File: src/rtl/control_unit_pkg.sv
// Shared control-unit encodings: next-state source selects, condition selects
// and the fixed microstore entry points.
package control_unit_pkg;

  typedef enum logic [1:0] {
    SEL_ENCODER = 2'b00,
    SEL_FETCH   = 2'b01,
    SEL_BRANCH  = 2'b10,
    SEL_WAIT    = 2'b11
  } sel_e;

  typedef enum logic [2:0] {
    COND_FALSE = 3'b000,
    COND_TRUE  = 3'b001,
    COND_MOC   = 3'b010,
    COND_CC    = 3'b011,
    COND_Z     = 3'b100,
    COND_NFLAG = 3'b101,
    COND_C     = 3'b110,
    COND_V     = 3'b111
  } cond_e;

  localparam int FETCH_STATE = 1;
  localparam int RESET_STATE = 0;

endpackage

File: src/rtl/microseq_cond_sel.sv
// 8:1 branch-condition mux with optional inversion; purely combinational.
module microseq_cond_sel
  import control_unit_pkg::*;
(
  input  logic [2:0] N,
  input  logic       inv,
  input  logic       moc,
  input  logic       cond,
  input  logic [3:0] flags,
  output logic       sts
);

  logic raw;

  // flags is packed {Z, N, C, V}
  always_comb begin
    raw = 1'b0;
    case (N)
      COND_FALSE: raw = 1'b0;
      COND_TRUE:  raw = 1'b1;
      COND_MOC:   raw = moc;
      COND_CC:    raw = cond;
      COND_Z:     raw = flags[3];
      COND_NFLAG: raw = flags[2];
      COND_C:     raw = flags[1];
      COND_V:     raw = flags[0];
      default:    raw = 1'b0;
    endcase
  end

  assign sts = raw ^ inv;

endmodule

File: src/rtl/microsequencer.sv
// Microprogram sequencer: registered control-state address with encoder,
// fetch, conditional branch and conditional wait sources plus a stall watchdog.
module microsequencer
  import control_unit_pkg::*;
#(
  parameter int                 STATE_W     = 10,
  parameter int                 STALL_LIMIT = 255,
  parameter logic [STATE_W-1:0] FAULT_STATE = 10'd1023
) (
  input  logic               clk,
  input  logic               reset,
  input  logic [STATE_W-1:0] cr,
  input  logic [2:0]         N,
  input  logic               inv,
  input  logic [1:0]         select,
  input  logic [STATE_W-1:0] encoder_state,
  input  logic               moc,
  input  logic               cond,
  input  logic [3:0]         flags,
  output logic [STATE_W-1:0] current_state,
  output logic               fault
);

  localparam int CNT_W = (STALL_LIMIT < 1) ? 1 : $clog2(STALL_LIMIT + 1);
  localparam logic [CNT_W-1:0] CNT_LIMIT = CNT_W'(STALL_LIMIT);

  logic [STATE_W-1:0] state_reg, state_next, state_inc;
  logic [CNT_W-1:0]   stall_cnt_reg, stall_cnt_next;
  logic               fault_reg, fault_next;
  logic               sts, hold, timeout;

  microseq_cond_sel u_cond_sel (
    .N     (N),
    .inv   (inv),
    .moc   (moc),
    .cond  (cond),
    .flags (flags),
    .sts   (sts)
  );

  assign state_inc = state_reg + STATE_W'(1);
  assign hold      = (select == SEL_WAIT) && !sts;
  assign timeout   = hold && (stall_cnt_reg == CNT_LIMIT);

  always_comb begin
    state_next = state_reg;
    case (select)
      SEL_ENCODER: state_next = encoder_state;
      SEL_FETCH:   state_next = STATE_W'(FETCH_STATE);
      SEL_BRANCH:  state_next = sts ? cr : state_inc;
      SEL_WAIT:    state_next = sts ? state_inc : state_reg;
      default:     state_next = state_reg;
    endcase
    // A stalled wait that has exhausted its budget overrides every source.
    if (timeout) begin
      state_next = FAULT_STATE;
    end
  end

  always_comb begin
    stall_cnt_next = '0;
    if (hold && !timeout) begin
      stall_cnt_next = stall_cnt_reg + CNT_W'(1);
    end
    fault_next = fault_reg | timeout;
  end

  always_ff @(posedge clk) begin
    if (reset) begin
      state_reg     <= STATE_W'(RESET_STATE);
      stall_cnt_reg <= '0;
      fault_reg     <= 1'b0;
    end else begin
      state_reg     <= state_next;
      stall_cnt_reg <= stall_cnt_next;
      fault_reg     <= fault_next;
    end
  end

  assign current_state = state_reg;
  assign fault         = fault_reg;

endmodule

File: config.mk
export PLATFORM = ihp-sg13g2
export DESIGN_NAME = microsequencer
export DESIGN_NICKNAME = d
export VERILOG_FILES = /design/src/rtl/control_unit_pkg.sv /design/src/rtl/microseq_cond_sel.sv /design/src/rtl/microsequencer.sv
export SDC_FILE = /design/constraint.sdc
export NUM_CORES = 1
export LEC_CHECK = 0
export ABC_AREA = 0
export BUFFER_PORTS_ARGS = -buffer_cell sg13g2_buf_1
export CAP_MARGIN = 20
export CORE_MARGIN = 20
export CORE_UTILIZATION = 53
export CTS_CLUSTER_DIAMETER = 60
export DETAILED_ROUTE_END_ITERATION = 8
export PLACE_DENSITY = 0.88
export SLEW_MARGIN = 15
export SYNTH_ARGS = -nofsm -noshare
export SYNTH_HDL_FRONTEND = slang
export SYNTH_HIERARCHICAL = 1
export SYNTH_SLANG_ARGS = --single-unit
File: constraint.sdc
create_clock -name clk -period 1.62 [get_ports clk]
set_input_delay 0.243 -clock clk [delete_from_list [all_inputs] [get_ports clk]]
set_output_delay 0.243 -clock clk [all_outputs]
set_load 0.03 [all_outputs]
==> reports/results.ini, run 1 <==
[floorplanning]
fp.dieW_um = 108
initial_core_util_pct = 56.4
core_area_um2 = 4350
die_y_um = 108
tap_cells = 0
core.rowCount = 17
design.die.area_um2 = 11700
boundaryPins = 45

[routing]
wl_metal2_um = 2890
metal4WireLength_um = 371
dr.pass1.iters = 4
routed-via-count = 1450
first_iter_violations = 166
drt_wl_total_um = 5520
drc = 0
routed_via_density = 6.02
wl_metal3_um = 2260
wire_per_inst_um = 22.9
drtAntennaViolNets = 0

[sta]
drv_slew = 0
fin_crit_sh_pct = 86.6
hold_viol = 0
clock_skew_ns = 0.0160
min_period_ns = 1.40
setup_viol = 0
worst_slew_pin_slew_ns = 0.194
slew-limit-headroom_pct = 92.3
rsz0062_at_grt = false
tns_ns = 0
clock.fmax_ghz = 0.713
fanout_violations = 0

[worst_setup_path]
cp_top_family = simple AND/OR/NAND/NOR gates
max_stage_delay_ns = 0.24
worstSetupStartpoint = N[0]
cp_data_arrival_time_ns = 1.45
crit_chain = buf_1, mux4_1, nand2_1, o21ai_1, xor2_1, buf_8, nand2b_2, a21oi_1, a221oi_1, nor4_1
cp_slowest_cell = mux4_1
cp_max_fo = 8
reg2reg_from = stall_cnt_reg[1]
critPathLaunchType = input port
cp-end-kind = register
critPathBufInv = 2
crit_type = in2reg
worstPathRequired_ns = 1.67

[layout]
syn_to_final_growth_pct = 21.8
fin_util_pct = 68.8
nets = 276
stdcell_count = 241
fillers = 244
largest_reg_flops = 10
final_cell_mix = buf_1, dfrbpq_1, tiehi
diodes = 0
layout_commonest_cell = buf_1
layout-drive-gt1-share_pct = 3.73

[grt]
grt_pass1_vias = 1445
overflow = 0
grt_pass1_wl_um = 9140
grt_start_max_net_pins = 9
track_usage_pct = 6.86
antenna_found_initial = 0

[cts]
cts-buffers-inserted = 5
postCtsSetupRepairBufs = 0
clk_pin_slew_ns = 0.07
ctsHoldBuffers = 0
cts.sinks = 19
htreeDepth = 2
cts-root-buf = buf_2
clk_latency_ns = 0.20
cts.repair.resized = 0
cts_tree = done
clock_path_buffers = 2

[synthesis]
synth_top_area_share_pct = 37.9
synth_area_um2 = 2450
avgSynthCellArea_um2 = 14.8
ys_warn_count = 4
synthCells = 166
synth_area_leaders = dfrbpq_1, o21ai_1, nor2_1
ys_ff_latch = 19
yosysTopAreaCell = dfrbpq_1
ys_seq_area_share_pct = 37.9
synth.distinct_cells = 30

[job]
maxCapViolCount = 0

[power]
p_leak_nw = 92.5
peakVddDrop_mv = 2.05
powerDensity_nw_per_um2 = 351

[place]
gp_congestion = 0.521
io_buffers = 44
hpwl_um = 4510
dp_cells = 235

[hold_path]
min-delay-start = reset
hold_class = in2reg

[outcome]
outcome = finished clean

-- power breakdown --
group          switching [mW]  internal, mW  total (mW)
registers              0.0217         0.660       0.682
clock network           0.104        0.0633       0.167
logic                   0.115        0.0858       0.201
-- stage by stage --
stage | setup slack [ns] | total power [mW] | hold slack, ns | instance area (um2)
floorplan | 0.189 | 0.826 | 0.271 | 2590
global placement | 0.0601 | 0.887 | 0.278 | 2940
detailed placement | 0.0180 | 0.892 | 0.289 | 2940
CTS | 0.233 | 1.05 | 0.254 | 2990
global route | 0.0959 | 1.09 | 0.254 | 2990
finish | 0.218 | 1.05 | 0.255 | 2990
-- worst paths after layout --
check | slack (ns) | depth (start not counted) | endpoint
hold reg to reg | 0.30 | 2 | fault
hold / removal | 0.25 | 2 | current_state[8]
setup / recovery | 0.22 | 10 | current_state[1]
setup reg to reg | 0.54 | 5 | current_state[6]
-- routing by layer --
layer / vias up / share of wire [%] / global-route usage, %
Metal1: 752 / - / -
Metal4: 0 / 6.7 / 0
Metal3: 75 / 41 / 9.72
Metal2: 623 / 52 / 19.0
Metal5: - / 0 / 0
-- cell type report --
type / count / area [um2] / area share (%)
Clock buffer: 5 / 45.4 / 1.52
Clock inverter: 1 / 5.44 / 0.182
Inverter: 8 / 43.5 / 1.46
Multi-Input combinational cell: 131 / 1390 / 46.4
Sequential cell: 19 / 931 / 31.1
Tie cell: 19 / 138 / 4.61
Timing Repair Buffer: 58 / 439 / 14.7
-- cell families (layout without fill, tap and decap cells) --
| kind of cell | count (synthesis) | in the layout | share of synthesized area, % |
|---|---|---|---|
| AO/OA/AOI/OAI | 38 | 38 | 16.5 |
| XOR/XNOR | 7 | 7 | 4.14 |
| buffers and inverters | 15 | 72 | 5.25 |
| flip-flops | 19 | 19 | 37.9 |
| multiplexers | 2 | 2 | 2.29 |
| other | 1 | 19 | 0.296 |
| AND/OR/NAND/NOR | 84 | 84 | 33.6 |
-- cell usage after synthesis, drive strengths merged --
cell	number
a21o	4
a21oi	8
a221oi	7
a22oi	5
and2	4
and3	7
and4	5
buf	7
dfrbpq	19
inv	8
mux2	1
mux4	1
nand2	7
nand2b	10
nand3	9
nand3b	7
nand4	2
nor2	17
nor2b	2
nor3	6
nor4	7
o21ai	14
or2	1
tiehi	1
xnor2	3
xor2	4
Power figures use the tool's default switching activity.
==> run 2: changes to the inputs <==
--- a/config.mk
+++ b/config.mk
@@ -12,7 +12,7 @@
 export CORE_UTILIZATION = 53
 export CTS_CLUSTER_DIAMETER = 60
 export DETAILED_ROUTE_END_ITERATION = 8
-export PLACE_DENSITY = 0.88
+export PLACE_DENSITY = 0.89
 export SLEW_MARGIN = 15
 export SYNTH_ARGS = -nofsm -noshare
 export SYNTH_HDL_FRONTEND = slang
==> run 2 against run 1 <==
Final cell count did not move. Total power shrank 0.46%. Register-to-register slack about the same. Cell area shrank 0.55%. Global-route usage down 0.052 points. Combinational power is essentially flat. Maximum frequency is 2.1% lower. Wire length is 0.96% higher. Setup slack lost 0.030 ns. Worst hold slack gained 0.0034 ns. Clock skew rose by 0.0020 ns.
==> reports/results.ini, run 2 (same netlist as run 1, synthesis figures left out) <==
[floorplanning]
die_y_um = 108
tap_cells = 0
core.rowCount = 17
design.die.area_um2 = 11700
boundaryPins = 45
initial_core_util_pct = 56.4
fp.dieW_um = 108
core_area_um2 = 4350

[cts]
cts-buffers-inserted = 5
htreeDepth = 2
postCtsSetupRepairBufs = 0
clk_pin_slew_ns = 0.07
clk_latency_ns = 0.20
cts_tree = done
cts-root-buf = buf_2
cts.repair.resized = 0
cts.sinks = 19
clock_path_buffers = 2
ctsHoldBuffers = 0

[grt]
antenna_found_initial = 0
grt_start_max_net_pins = 9
grt_use_metal3_pct = 10.6
grt_pass1_vias = 1439
grt_util_metal2_pct = 17.4
track_usage_pct = 6.81
grt_pass1_wl_um = 8920
top_usage_layer = Metal2
gr-usage-metal4_pct = 0.0814
overflow = 0

[layout]
final_cell_mix = buf_1, dfrbpq_1, tiehi
stdcell_count = 241
syn_to_final_growth_pct = 21.1
fin_util_pct = 68.4
layout-drive-gt1-share_pct = 3.32
largest_reg_flops = 10
diodes = 0
final_cell_area_um2 = 2970
nets = 276
layout_commonest_cell = buf_1

[routing]
first_iter_violations = 140
wire_per_inst_um = 23.1
drc = 0
dr.pass1.iters = 4
routed-via-count = 1436
drtAntennaViolNets = 0
routed_via_density = 5.96
drt_wl_total_um = 5580

[sta]
rsz0062_at_grt = false
setup_viol = 0
fin_crit_sh_pct = 88.4
min_period_ns = 1.43
clock.fmax_ghz = 0.698
tns_ns = 0
worst_slew_pin_slew_ns = 0.212
slew-limit-headroom_pct = 91.6
worst_slack_ns = 0.188
clock_skew_ns = 0.0180
hold_ws_ns = 0.258
hold_viol = 0
drv_slew = 0
fanout_violations = 0

[hold_path]
hold_class = in2reg
min-delay-start = reset
whs_endpoint = current_state[1]
whs_path_depth = 2

[worst_setup_path]
reg2reg_from = stall_cnt_reg[1]
cp_data_arrival_time_ns = 1.50
critPathBufInv = 3
worstPathRequired_ns = 1.69
crit_chain = buf_1, mux4_1, nand2_1, o21ai_1, xor2_1, buf_1, nand2b_1, buf_1, nand3b_1, mux2_1, a21oi_1
cp-end-kind = register
cp_max_fo = 5
max_stage_delay_ns = 0.24
reg2reg_to = current_state[8]
ff2ff_setup_slack_ns = 0.53
cp_slowest_cell = mux4_1
reg2reg_depth = 5
crit_top_cell = buf_1
cp_top_family = buffers and inverters
worstSetupPathDepth = 11
critPathLaunchType = input port
crit_type = in2reg

[power]
peakVddDrop_mv = 2.66
powerDensity_nw_per_um2 = 351
totalPowerFinal_mw = 1.04
p_leak_nw = 97.5

[outcome]
outcome = finished clean

[place]
hpwl_um = 4530
dp_cells = 235
post_dp_cell_area_um2 = 2920
io_buffers = 44
pre_cts_ws_ns = 0.00487
gp_congestion = 0.584

[job]
maxCapViolCount = 0

run 2: routing by layer:
| metal | wire [um] | share of wire, % | up-vias |
|---|---|---|---|
| Metal5 | 0 | 0 | - |
| Metal4 | 264 | 4.7 | 0 |
| Metal3 | 2510 | 45 | 58 |
| Metal2 | 2800 | 50 | 624 |
| Metal1 | - | - | 754 |
run 2: final cells by class:
cell class                 instances  area, um2
inverter                           8       43.5
clock inverter                     1       5.44
multi-input combinational        131       1390
fill                             223       1380
sequential                        19        931
clock buffer                       5       45.4
tie                               19        138
timing repair buffer              58        423
run 2: how the worst max path moves through the flow:
stage               startpoint               end  slack (ns)
finish                    N[0]  current_state[5]        0.19
global route              N[1]  current_state[9]        0.09
CTS                       N[0]  current_state[5]        0.20
detailed placement        N[0]  current_state[5]       0.005
global placement          N[0]  current_state[9]        0.06
floorplan                 N[0]  current_state[8]        0.19
run 2: where the power goes:
group | switching (mW) | internal (mW)
Sequential | 0.0210 | 0.660
Clock | 0.103 | 0.0633
Combinational | 0.117 | 0.0807
Total | 0.241 | 0.804
